`src/rtl/n_bit_serial_subtractor.sv`:
```
// -----------------------------------------------------------------------------
// n_bit_serial_subtractor
//   Bit-serial N-bit subtractor: out = in1 - in2 - ib, computed LSB first, one
//   bit per clock, with a single borrow flip-flop.
//   A start/busy/done handshake lets a controller trade latency for area
//   against the parallel datapath. The result and flags are registered and held
//   until the next operation completes.
//
//   Optional build macro: SERIAL_ADD_MODE_EN
//     When defined, a 'mode' input is added and captured with start.
//     mode=1 selects addition: ib is the carry-in and ob is the carry-out.
//     mode=0 subtracts, exactly as in the default build.
//
// Parameters
//   N   operand/result width (N >= 2)
//   CW  bit-counter width (2**CW > N)
//
// Ports
//   clk    in   system clock, rising edge
//   rst    in   asynchronous active-high reset
//   start  in   operation request, sampled only in IDLE
//   in1    in   minuend, captured on accepted start
//   in2    in   subtrahend, captured on accepted start
//   ib     in   borrow-in (carry-in in add mode), captured on accepted start
//   mode   in   (SERIAL_ADD_MODE_EN only) 1 = add, 0 = subtract
//   busy   out  high in RUN and DONE
//   done   out  one-cycle pulse; result valid
//   out    out  registered difference
//   ob     out  final borrow-out (carry-out in add mode)
//   ov     out  signed two's-complement overflow
// -----------------------------------------------------------------------------
module n_bit_serial_subtractor #(
  parameter int N  = 4,
  parameter int CW = 3
) (
  input  logic         clk,
  input  logic         rst,
  input  logic         start,
  input  logic [N-1:0] in1,
  input  logic [N-1:0] in2,
  input  logic         ib,
`ifdef SERIAL_ADD_MODE_EN
  input  logic         mode,
`endif
  output logic         busy,
  output logic         done,
  output logic [N-1:0] out,
  output logic         ob,
  output logic         ov
);

  localparam logic [1:0] S_IDLE = 2'd0;
  localparam logic [1:0] S_RUN  = 2'd1;
  localparam logic [1:0] S_DONE = 2'd2;

  logic [1:0]    state_q, state_d;
  logic [N-1:0]  a_q, a_d;
  logic [N-1:0]  b_q, b_d;
  // Holds the N-1 result bits produced so far; the last bit goes straight
  // to the output register, so R never needs a full N bits.
  logic [N-2:0]  r_q, r_d;
  logic          borrow_q, borrow_d;
  logic [CW-1:0] cnt_q, cnt_d;
  logic          a_msb_q, a_msb_d;
  logic          b_msb_q, b_msb_d;
  logic [N-1:0]  out_q, out_d;
  logic          ob_q, ob_d;
  logic          ov_q, ov_d;
  logic          add_mode;

`ifdef SERIAL_ADD_MODE_EN
  logic          mode_q, mode_d;
  assign add_mode = mode_q;
`else
  assign add_mode = 1'b0;
`endif

  // Serial bit-slice
  logic         bit_a, bit_b, d_bit;
  logic         borrow_sub, carry_add;
  logic         ov_sub, ov_add;
  logic [N-1:0] r_shift;

  assign bit_a      = a_q[0];
  assign bit_b      = b_q[0];
  assign d_bit      = bit_a ^ bit_b ^ borrow_q;
  assign borrow_sub = (~bit_a & bit_b) | (~(bit_a ^ bit_b) & borrow_q);
  assign carry_add  = (bit_a & bit_b) | (bit_a & borrow_q) | (bit_b & borrow_q);
  assign r_shift    = {d_bit, r_q};
  // On the last bit d_bit is the result MSB.
  assign ov_sub     = (a_msb_q ^ b_msb_q) & (a_msb_q ^ d_bit);
  assign ov_add     = ~(a_msb_q ^ b_msb_q) & (a_msb_q ^ d_bit);

  always_comb begin
    state_d  = state_q;
    a_d      = a_q;
    b_d      = b_q;
    r_d      = r_q;
    borrow_d = borrow_q;
    cnt_d    = cnt_q;
    a_msb_d  = a_msb_q;
    b_msb_d  = b_msb_q;
    out_d    = out_q;
    ob_d     = ob_q;
    ov_d     = ov_q;
`ifdef SERIAL_ADD_MODE_EN
    mode_d   = mode_q;
`endif
    case (state_q)
      S_IDLE: begin
        if (start) begin
          a_d      = in1;
          b_d      = in2;
          a_msb_d  = in1[N-1];
          b_msb_d  = in2[N-1];
          borrow_d = ib;
          cnt_d    = '0;
`ifdef SERIAL_ADD_MODE_EN
          mode_d   = mode;
`endif
          state_d  = S_RUN;
        end
      end
      S_RUN: begin
        a_d      = {1'b0, a_q[N-1:1]};
        b_d      = {1'b0, b_q[N-1:1]};
        r_d      = r_shift[N-1:1];
        borrow_d = add_mode ? carry_add : borrow_sub;
        cnt_d    = cnt_q + 1'b1;
        if (cnt_q == CW'(N - 1)) begin
          out_d   = r_shift;
          ob_d    = borrow_d;
          ov_d    = add_mode ? ov_add : ov_sub;
          state_d = S_DONE;
        end
      end
      S_DONE: begin
        state_d = S_IDLE;
      end
      default: begin
        state_d = S_IDLE;
      end
    endcase
  end

  always_ff @(posedge clk or posedge rst) begin
    if (rst) begin
      state_q  <= S_IDLE;
      a_q      <= '0;
      b_q      <= '0;
      r_q      <= '0;
      borrow_q <= 1'b0;
      cnt_q    <= '0;
      a_msb_q  <= 1'b0;
      b_msb_q  <= 1'b0;
      out_q    <= '0;
      ob_q     <= 1'b0;
      ov_q     <= 1'b0;
`ifdef SERIAL_ADD_MODE_EN
      mode_q   <= 1'b0;
`endif
    end else begin
      state_q  <= state_d;
      a_q      <= a_d;
      b_q      <= b_d;
      r_q      <= r_d;
      borrow_q <= borrow_d;
      cnt_q    <= cnt_d;
      a_msb_q  <= a_msb_d;
      b_msb_q  <= b_msb_d;
      out_q    <= out_d;
      ob_q     <= ob_d;
      ov_q     <= ov_d;
`ifdef SERIAL_ADD_MODE_EN
      mode_q   <= mode_d;
`endif
    end
  end

  // Moore outputs decoded from registered state
  assign busy = (state_q != S_IDLE);
  assign done = (state_q == S_DONE);
  assign out  = out_q;
  assign ob   = ob_q;
  assign ov   = ov_q;

endmodule

```
`config.mk`:
```
export PLATFORM = ihp-sg13g2
export DESIGN_NAME = n_bit_serial_subtractor
export DESIGN_NICKNAME = d
export VERILOG_FILES = /design/src/rtl/n_bit_serial_subtractor.sv
export SDC_FILE = /design/constraint.sdc
export NUM_CORES = 1
export LEC_CHECK = 0
export ABC_AREA = 1
export BUFFER_PORTS_ARGS = -buffer_cell sg13g2_buf_2
export CORE_MARGIN = 30
export CORE_UTILIZATION = 30
export CTS_BUF_LIST = sg13g2_buf_2
export CTS_CLUSTER_SIZE = 7
export DETAILED_ROUTE_END_ITERATION = 7
export SYNTH_ARGS = -nofsm -noshare
export SYNTH_HDL_FRONTEND = slang
export SYNTH_SLANG_ARGS = --single-unit
```
`constraint.sdc`:
```
create_clock -name clk -period 1 [get_ports clk]
set_input_delay 0.25 -clock clk [delete_from_list [all_inputs] [get_ports clk]]
set_output_delay 0.25 -clock clk [all_outputs]
set_load 0.01 [all_outputs]
```
* After elaboration in Yosys (flattened, before gate mapping) *
Cells that the tools add are included.
Widths: inputs -> output; s select.

storage, ports and cells
  bits in registers = 25
  bits of input ports = 12
  logic and storage cells = 45

operators by class
  add/subtract/negate cells = 1
  equality and inequality tests = 5
  mux-type cells = 11
  bitwise gates (word level) = 10
  reduce and logical (&&, ||, !) cells = 7

operator list
  kind                 count
  $pmux 4 s2           2
  $mux 4               2
  $reduce_and 2->1     4
  $pmux 3 s2           1
  $mux 2               2
  $ne 2x2->1 const B   2
  $pmux 2 s2           1
  $reduce_bool 2->1    2
  $xor 1x1->1          4
  $add 3x1->3 const B  1
  $and 1x1->1          3
  $eq 3x2->1 const B   1
  $mux 3               1
  $eq 2x1->1 const B   1
  $eq 2x2->1 const B   1
  $logic_not 2->1      1
  $not 1->1            2
  $pmux 1 s2           1
  $mux 1               1
  $or 1x1->1           1

* Longest topological paths before layout *
Gate-level depths: netlist of the first run.

  word-level depth = 5
  gate-level depth with buffers = 8

* Least setup slack after synthesis of the first run *
Ideal clock, no wire load.

  path type = flip-flop to flip-flop
  start = register state_q[0]
  end = register out_q[3], in the netlist out[3]
  library setup time = 0.122 ns
  arrival = 0.704 ns
  data required time = 0.878 ns
  slack = 0.174 ns
  cell stages (with the launch flop) = 6
  clock period less this slack = 0.826 ns
  cell sequence = dfrbpq_1 inv_1 nor2_2 nand2_2 inv_4 mux2_1

on the way
  word-level cells in the longest chain between the ends = 2

RTL lines
  element                     RTL line  RTL
  from (decl)                 56        logic [1:0] state_q, state_d;
  from (signal assigned)      163       state_q <= state_d;
  $eq 2x1->1                  109       case (state_q)
  $reduce_and 2->1 (no line)  n/a
  to (signal assigned)        171       out_q <= out_d;
  to (decl)                   66        logic [N-1:0] out_q, out_d;

No other way between the ends.
A chain may end at the register's enable or synchronous reset.

* Worst setup path in the final report of the first run *
  start = register state_q[0]
  end = output busy

on the way
  word-level cells in the longest chain between the ends = 1

RTL lines
  element            RTL line  RTL
  $reduce_bool 2->1  181       assign busy = (state_q != S_IDLE);
  to (decl)          45        output logic busy,

No other way between the ends.

==> results of run 1 <==
layer usage:
metal / up-vias / track usage
Metal3: 4 / 0.04782
Metal4: 0 / 0
Metal2: 383 / 0.05123
Metal5: - / 0
Metal1: 458 / -
metrics by stage:
stage                     setup slack (ns)  instances  power [W]
final                              0.06926        151   0.003354
after global routing              0.003472        151   0.003557
after CTS                          0.05535        151   0.003391
after detailed placement            0.1050        143   0.003085
after global placement              0.1228        143   0.003031
after floorplan                     0.1129        118   0.002740
power by group through the flow:
| stage | logic [W] | registers, W | clock network [W] |
|---|---|---|---|
| after floorplan | 0.000633 | 0.00211 | 0 |
| after global placement | 0.000918 | 0.00211 | 0 |
| after detailed placement | 0.000956 | 0.00213 | 0 |
| after CTS | 0.000959 | 0.00210 | 0.000333 |
| after global routing | 0.00107 | 0.00213 | 0.000360 |
| final | 0.000939 | 0.00210 | 0.000319 |
sequential cells by signal (all words and copies together) (netlist names):
register and flops:
a_msb_q 1, a_q 4, b_msb_q 1, b_q 4, borrow_q 1, cnt_q 3
ob 1, out 4, ov 1, r_q 3, state_q 2
worst min-delay path, cell delays in order:
cell     delay (ns)
buf_2          0.06
inv_1          0.03
o21ai_1        0.05
how the worst min path moves through the flow:
stage                        end  cells after the start   start  slack, ns
after detailed placement  out[0]                      2  out[0]       0.28
after global placement    r_q[1]                      2  r_q[2]       0.27
after floorplan           r_q[0]                      2  r_q[1]       0.27
after global routing      b_q[2]                      3  in2[2]       0.21
final                     a_q[2]                      3  in1[2]       0.22
after CTS                 b_q[2]                      3  in2[2]       0.21
cells by family (layout without fill, tap and decap cells):
family,after synthesis,after routing,synth area share
DFF,25,25,0.6228
and+or+nand+nor,34,34,0.1338
buffers and inverters,27,60,0.08119
muxes,2,2,0.01845
AOI/OAI and AO/OA,30,30,0.1438
synth_stat cells:
cell / number
inv_1: 24
nand3_1: 3
nand2_2: 1
mux2_1: 2
a22oi_1: 6
nor2_1: 8
a21oi_1: 5
nor2_2: 2
buf_2: 2
inv_4: 1
o21ai_1: 19
nand2_1: 20
dfrbpq_1: 25
layout by cell type, fill, tap and decap left out, drive strengths merged:
master	count
o21ai	19
mux2	2
dfrbpq	25
a22oi	6
nand2	21
inv	28
nor2	10
a21oi	5
nand3	3
buf	32
cell type report:
cell class / instances / area (um2)
Timing Repair Buffer: 27 / 263.1
Fill cell: 426 / 4128
Clock buffer: 5 / 45.36
Clock inverter: 3 / 16.33
Multi-Input combinational cell: 66 / 582.4
Inverter: 25 / 141.5
Sequential cell: 25 / 1225
==> results.md, run 1 <==
* Outcome: finished clean
* Final nets at 162
* Worst-case hold slack at between 0.2 and 0.25 ns
* Switch Pwr at ~0.0009 W
* CTS Sinks at 25
* Worst path max stage delay at 0.26 ns
* CP Depth at 3
* Hold Vio Cnt, Final at 0
* Maxcap violations at 0
* Drt initial violations at 11
* Crit path kind: reg -> out
* Average size of a mapped cell at 16.67 um2
* Peak supply drop at ~11 mV
* Yosys top cell area share at 0.6228
* Pins over their fanout limit at 0
* RSZ-0062 raised after global routing: false
* Share of layout cells above drive strength 1 at 0.2119
* Final setup vio count at 0
* Remaining global-route overflow at 0
* Critical Path Source: state_q[0]
* Synth top area cells: dfrbpq_1, o21ai_1, nand2_1, inv_1, a22oi_1
* F_max at around 1100 MHz
* Final GP Congestion at 0.5008
* PwrDens at ~1500 nW/um2
* RR Endpoint: out[1]
* Metal2 wire length at about 1700 um
* Worst Setup EP: busy
* Pin count of the biggest net entering global routing at 9
* Synthesis-to-finish area growth at 15.59%
* Final non-filler cell area at 2273 um2
* Flip-flop and latch count after synthesis at 25
* Net Count, Synth at 130
* Clk Latency, worst-skew pair at 0.21 ns
* GR Util All Layers at 0.02474
* Synth Instances at 118
* Reg2Reg Setup Slack at around 0.10 ns
* Slew Viols, Final at 0
* CP arrival at between 0.6 and 0.7 ns
* First-pass GRT wire length at roughly 5400 um
* Worst reg-to-reg path cell count at 5
* Worst-Margin Slew at about 0.23 ns
* Worst r2r src: state_q[0]
* Total Wirelength at roughly 3500 um
* PortBufs at 19
* Tapcell count at 0
* End-of-flow core utilization at 0.3552
* Delay-heaviest family, CP: flip-flops
* Switching Share at 0.2755
* CP required at between 0.7 and 0.8 ns
* Setup bufs post-CTS at 0
* Die Area at roughly 20,000 um2
* Synth cell types at 13
* YS warnings at 1
* Mapped cell area at 1967 um2
* Die W at approximately 140 um
* CTS root buffer: buf_2
* Via count of the first global-routing pass at approximately 910
* Cts bufs inserted at 5
* Routed len/inst at approximately 23 um
* Metal4 WL at 13 um
* # IOs at 20
* Minimum clock period at 0.9307 ns
* Maximum clock path buffer count at 2
* First-pass iteration count of the detailed router at 4
* Slowest CP cell: dfrbpq_1
* H-tree lvl count at 2
* CORE AREA at roughly 6400 um2
* Drt via density at 5.596
* # rows at 21
* Initial Utilization at 0.3073
* Drc violations at 0
* Post-DRT Antenna Nets at 0
* LEAKAGE at between 200 and 300 nW
* CTS tree: built
* Worst-path fanout max at 6
* Clock power share at 0.095
* Crit path cell chain: nor2_1 > inv_1 > buf_2
* WP buf/inv at 2
* Vert. Die Dim at between 100 and 150 um
* Sequential share of power at 0.625
* Worst-path clk slew at roughly 0.080 ns
* Logic gate share of total power at 0.280
* Final worst-path cycle share at 0.9307
* Int Power at ~0.0024 W
* Via count at 845
* Critical Path Source Type: flip-flop
* Hold Path Class: in -> reg
* Setup TNS at 0 ns
* HPWL Detailed at around 2800 um
* CP endpoint kind: primary output
* Post-CTS Hold Fix Bufs at 0
* Register area share after synthesis at 0.6228
* Ant diodes at 0
* Placed cell areas at approximately 2200 um2
* CTS-repair resized insts at 0
* Largest area contributor in the netlist: dfrbpq_1
* WL Metal3 at about 1800 um
* Top sig layer: Metal4
* Initial antenna violation count at 0
* Max_slew headroom at 0.9073
* Max Clock Skew at 0.01131 ns
No activity file was read; power rests on OpenSTA's default activity.
==> run 2: changes to the inputs <==
Clock period 1 ns to 1.15 ns, I/O delays scaled along.
==> run 2 against run 1 <==
  * Global-route usage hardly changed
  * Sequential power down 13%
  * Final cell count up 0.66%
  * Total power down 14%
  * Critical path type unchanged
  * Non-clock buffer count is 1 higher
  * Clock skew shrank 0.0060 ns
==> results.md, run 2 (synthesized netlist as in run 1, its figures left out) <==
* Outcome: finished clean (unchanged)
* Drt via density at 5.388 (was 5.596)
* Initial Utilization at 0.3073 (unchanged)
* HPWL Detailed at 2785 um (was 2837 um)
* Hold Path Class: in -> reg (unchanged)
* Maxcap violations at 0 (unchanged)
* Post-DRT Antenna Nets at 0 (unchanged)
* WL Metal3 at 1701 um (was 1782 um)
* Clk Latency, worst-skew pair at 0.20 ns (was 0.21 ns)
* CP arrival at 0.66 ns (was 0.68 ns)
* Max_slew headroom at 0.9247 (was 0.9073)
* Final worst-path cycle share at 0.8222
* Worst-path fanout max at 6 (unchanged)
* Commonest non-fill, non-tap cell in the layout: inv_1 (unchanged)
* # IOs at 20 (unchanged)
* Final GP Congestion at 0.5012 (was 0.5008)
* Worst-Margin Slew at 0.1889 ns (was 0.2324 ns)
* Final non-filler cell area at 2272 um2 (was 2273 um2)
* H-tree lvl count at 2 (unchanged)
* Share of layout cells above drive strength 1 at 0.1974 (was 0.2119)
* Die W at 141.0 um (unchanged)
* Reg2Reg Setup Slack at 0.28 ns (was 0.10 ns)
* Worst-path clk slew at 0.07 ns (was 0.08 ns)
* Placed cell areas at 2210 um2 (was 2212 um2)
* # rows at 21 (unchanged)
* Setup TNS at 0 ns (unchanged)
* Maximum clock path buffer count at 2 (unchanged)
* Metal4 WL at 48 um (was 13 um)
* Pin count of the biggest net entering global routing at 9 (unchanged)
* Final setup vio count at 0 (unchanged)
* Setup bufs post-CTS at 0 (unchanged)
* PwrDens at 1275 nW/um2 (was 1475 nW/um2)
* Minimum clock period at 0.9456 ns
* LEAKAGE at 266.2 nW (was 266.0 nW)
* Most frequent cells in the layout: inv_1, dfrbpq_1, buf_2, nand2_1, o21ai_1 (unchanged)
* Slew Viols, Final at 0 (unchanged)
* Crit path kind: reg -> out (unchanged)
* Max Clock Skew at 0.005333 ns (was 0.01131 ns)
* Ant diodes at 0 (unchanged)
* End-of-flow core utilization at 0.3549 (was 0.3552)
* Critical Path Source Type: flip-flop (unchanged)
* Initial antenna violation count at 0 (unchanged)
* Placed cells at 144 (was 143)
* CP endpoint kind: primary output (unchanged)
* Routed len/inst at 22.32 um (was 22.89 um)
* Multi-input logic area at 582.4 um2 (unchanged)
* FILL cells at 421 (was 426)
* Die Area at 19,870 um2 (unchanged)
* Remaining global-route overflow at 0 (unchanged)
* Final std cells w/o fill at 152 (was 151)
* First-pass GRT wire length at 5407 um (was 5436 um)
* Peak supply drop at 5.230 mV (was 11.08 mV)
* Cts bufs inserted at 5 (unchanged)
* GR Util All Layers at 0.02520 (was 0.02474)
* First-pass iteration count of the detailed router at 4 (unchanged)
* Post-CTS Hold Fix Bufs at 0 (unchanged)
* Drc violations at 0 (unchanged)
* Metal2 wire length at 1642 um (was 1660 um)
* Tapcell count at 0 (unchanged)
* Via count of the first global-routing pass at 902 (was 905)
* Final nets at 163 (was 162)
* CTS-repair resized insts at 0 (unchanged)
* Synthesis-to-finish area growth at 15.50% (was 15.59%)
* FF/Latch Area at 1225 um2 (unchanged)
* CTS Sinks at 25 (unchanged)
* Drt initial violations at 23 (was 11)
* Vert. Die Dim at 141.0 um (unchanged)
* F_max at roughly 1100 MHz
* CORE AREA at 6401 um2 (unchanged)
* Via count at 819 (was 845)
* PortBufs at 19 (unchanged)
* Hold Vio Cnt, Final at 0 (unchanged)
* CP required at 0.86 ns (was 0.75 ns)
* Total Wirelength at 3392 um (was 3456 um)
* CTS root buffer: buf_2 (unchanged)
* CTS tree: built (unchanged)
* RSZ-0062 raised after global routing: false (unchanged)
* Pins over their fanout limit at 0 (unchanged)
run 2: cell count changes in the layout (fill, tap and decap cells not counted):
| cell | change |
|---|---|
| buf_1 | +3 |
| buf_2 | -1 |
| buf_4 | -1 |
run 2: worst paths after layout:
check / cells after the start / from / end
min in group asynchronous: 2 / rst / state_q[0]
hold / removal: 3 / in1[2] / a_q[2]
setup / recovery: 3 / state_q[0] / busy
max in group asynchronous: 3 / rst / b_q[3]
hold reg to reg: 2 / out[0] / out[0]
setup reg to reg: 5 / state_q[0] / out[1]
run 2: where the power goes:
| group | total [W] | switching, W | internal (W) |
|---|---|---|---|
| registers | 0.00182 | 0.000123 | 0.00169 |
| logic | 0.000802 | 0.000483 | 0.000318 |
| clock network | 0.000276 | 0.000181 | 0.0000953 |
| total | 0.00290 | 0.000787 | 0.00211 |
run 2: layout make-up:
class                   count  area share
clock buffers               5     0.01997
clock inverters             3    0.007188
inverters                  25     0.06230
multi-input cells          66      0.2564
flip-flops and latches     25      0.5391
repair buffers             28      0.1150
run 2: metal layers:
layer	part of all wire	GRT usage	vias to the layer above
Metal1	-	-	460
Metal2	0.48	0.05467	350
Metal4	0.014	0	0
Metal5	0	0	-
Metal3	0.50	0.04675	9
run 2: stage by stage:
| stage | setup WS, ns | hold WS, ns | power (W) |
|---|---|---|---|
| 2_1_floorplan | 0.2254 | 0.2679 | 0.002383 |
| 3_3_place_gp | 0.2287 | 0.2728 | 0.002629 |
| 3_5_place_dp | 0.2054 | 0.2811 | 0.002665 |
| 4_1_cts | 0.1787 | 0.2357 | 0.002937 |
| 5_1_grt | 0.1205 | 0.2220 | 0.003096 |
| 6_report | 0.2044 | 0.2487 | 0.002896 |
run 2: worst max-delay path: stages, from the launching register on:
cell and delay [ns]:
dfrbpq_1 0.23, nor2_1 0.08, inv_1 0.06, buf_2 0.09
==> run 3: changes to the inputs <==
Clock period 1.15 ns to 0.8 ns, I/O delays scaled along.
==> run 3 against run 2 <==
  * Sequential share of layout area shrank 2.7 points
  * The run now ends with negative setup slack unresolved
  * Critical path type is now reg -> reg
  * Design area grew 5.9%
  * Register-to-register slack lost 0.33 ns
  * Critical path depth grew 1
  * Global-route usage is essentially flat
  * Total power grew 54%
==> results.md, run 3 (synthesized netlist as in run 1, its figures left out) <==
* Outcome: complete, but fails checks (was finished clean)
* Failing checks: negative setup slack
* CTS tree: built (unchanged)
* Post-DRT Antenna Nets at 0 (unchanged)
* PortBufs at 19 (unchanged)
* Cts bufs inserted at 5 (unchanged)
* Worst r2r src: state_q[0] (unchanged)
* HPWL Detailed at 2816 um (was 2785 um)
* GRT Metal2 Usage at 0.05697 (was 0.05467)
* CP arrival at 0.93 ns (was 0.66 ns)
* CP required at 0.88 ns (was 0.86 ns)
* LEAKAGE at 259.8 nW (was 266.2 nW)
* Pins over their fanout limit at 0 (unchanged)
* CP endpoint kind: flip-flop (was primary output)
* Worst-Margin Slew at 0.2088 ns (was 0.1889 ns)
* Die Area at 19,870 um2 (unchanged)
* Final GP Congestion at 0.5002 (was 0.5012)
* End-of-flow core utilization at 0.3759 (was 0.3549)
* CORE AREA at 6401 um2 (unchanged)
* Initial antenna violation count at 0 (unchanged)
* Final worst slack at -0.05162 ns (was 0.2044 ns)
* Synthesis-to-finish area growth at 22.32% (was 15.50%)
* Top Usage Layer GRT: Metal2 (unchanged)
* Share of layout cells above drive strength 1 at 0.3270 (was 0.1974)
* Hold_sp: in2[0] (was in1[2])
* Maxcap violations at 0 (unchanged)
* Final nets at 170 (was 163)
* Reg2Reg Setup Slack at -0.05 ns (was 0.28 ns)
* PwrDens at 1849 nW/um2 (was 1275 nW/um2)
* Overall power at 0.004448 W (was 0.002896 W)
* Critical Path Source Type: flip-flop (unchanged)
* Tapcell count at 0 (unchanged)
* Hold Vio Cnt, Final at 0 (unchanged)
* Routing usage on Metal4 at 0 (unchanged)
* GR Util All Layers at 0.02540 (was 0.02520)
* Via count of the first global-routing pass at 923 (was 902)
* Post-CTS Hold Fix Bufs at 0 (unchanged)
* Critical Path Source: state_q[0] (unchanged)
* Worst-path fanout max at 7 (was 6)
* Max_slew headroom at 0.9167 (was 0.9247)
* Ant diodes at 0 (unchanged)
* Crit path kind: reg -> reg (was reg -> out)
* Pin count of the biggest net entering global routing at 9 (unchanged)
* CTS Sinks at 25 (unchanged)
* Drt via density at 5.390 (was 5.388)
* Drt initial violations at 20 (was 23)
* FILL cells at 416 (was 421)
* Initial Utilization at 0.3073 (unchanged)
* F_max at around 1200 MHz
* CTS root buffer: buf_2 (unchanged)
* H-tree lvl count at 2 (unchanged)
* Final setup vio count at 20 (was 0)
* Hold Path Class: in -> reg (unchanged)
* RSZ-0062 raised after global routing: true (was false)
* Commonest non-fill, non-tap cell in the layout: buf_2 (was inv_1)
* Clk Latency, worst-skew pair at 0.21 ns (was 0.20 ns)
* Worst-path clk slew at 0.08 ns (was 0.07 ns)
* Total Wirelength at 3606 um (was 3392 um)
* Placed cell areas at 2219 um2 (was 2210 um2)
* Max Clock Skew at 0.008748 ns (was 0.005333 ns)
* Remaining global-route overflow at 0 (unchanged)
* Slew Viols, Final at 0 (unchanged)
* Peak supply drop at 7.941 mV (was 5.230 mV)
* Minimum clock period at 0.8516 ns
* Most frequent cells in the layout: buf_2, inv_1, dfrbpq_1, o21ai_1, nand2_1 (was inv_1, dfrbpq_1, buf_2, nand2_1, o21ai_1)
* Final non-filler cell area at 2406 um2 (was 2272 um2)
* First-pass GRT wire length at 5436 um (was 5407 um)
* # rows at 21 (unchanged)
* Maximum clock path buffer count at 2 (unchanged)
* First-pass iteration count of the detailed router at 4 (unchanged)
* Routed len/inst at 22.68 um (was 22.32 um)
* # IOs at 20 (unchanged)
* Vert. Die Dim at 141.0 um (unchanged)
* Global-route track usage on Metal3 at 0.04568 (was 0.04675)
* Final worst-path cycle share at 1.065
* Via count at 857 (was 819)
* Die W at 141.0 um (unchanged)
* Drc violations at 0 (unchanged)
run 3: routing by layer:
metal | part of all wire | routed length [um] | up-vias
Metal1 | - | - | 479
Metal2 | 0.53 | 1894 | 378
Metal3 | 0.47 | 1712 | 0
Metal4 | 0 | 0 | 0
Metal5 | 0 | 0 | -
run 3: critical path: stages (launching register included):
cell	delay, ns
dfrbpq_2	0.22
o21ai_1	0.19
buf_2	0.18
a22oi_1	0.08
o21ai_1	0.05
run 3: timing repair:
action / CTS / global route
gates resized for setup: 7 / 10
pin swaps: 3 / 6
setup endpoints to repair: 12 / 24
setup buffers: 3 / 4
run 3: worst paths after layout:
kind,depth (start not counted),end
worst max register to register,4,b_q[2]
max in group asynchronous,3,b_q[3]
min in group asynchronous,2,cnt_q[1]
worst max-delay path,4,b_q[2]
worst min-delay path,3,b_q[0]
worst min register to register,2,r_q[0]
run 3: area by class of cell:
| cell class | instances | area, um2 | share of cell area |
|---|---|---|---|
| flip-flops and latches | 25 | 1232 | 0.5121 |
| multi-input cells | 66 | 615.1 | 0.2557 |
| repair buffers | 35 | 346.6 | 0.1440 |
| inverters | 25 | 150.6 | 0.06259 |
| clock buffers | 5 | 45.36 | 0.01885 |
| clock inverters | 3 | 16.33 | 0.006787 |
run 3: where the power goes:
group,switching [W],internal (W)
Combinational,0.000785,0.000621
Clock,0.000259,0.000137
Sequential,0.000193,0.00245
Total,0.00124,0.00321
run 3: per-stage QoR:
| step | TNS (ns) | setup slack (ns) | hold slack, ns | instances |
|---|---|---|---|---|
| finish | -0.5569 | -0.05162 | 0.1657 | 159 |
| CTS | -0.5899 | -0.04447 | 0.1591 | 155 |
| global route | -1.971 | -0.1141 | 0.1475 | 159 |
| floorplan | 0 | 0.001212 | 0.2679 | 118 |
| global placement | -0.2365 | -0.04695 | 0.2754 | 144 |
| detailed placement | -0.3981 | -0.07264 | 0.2794 | 144 |
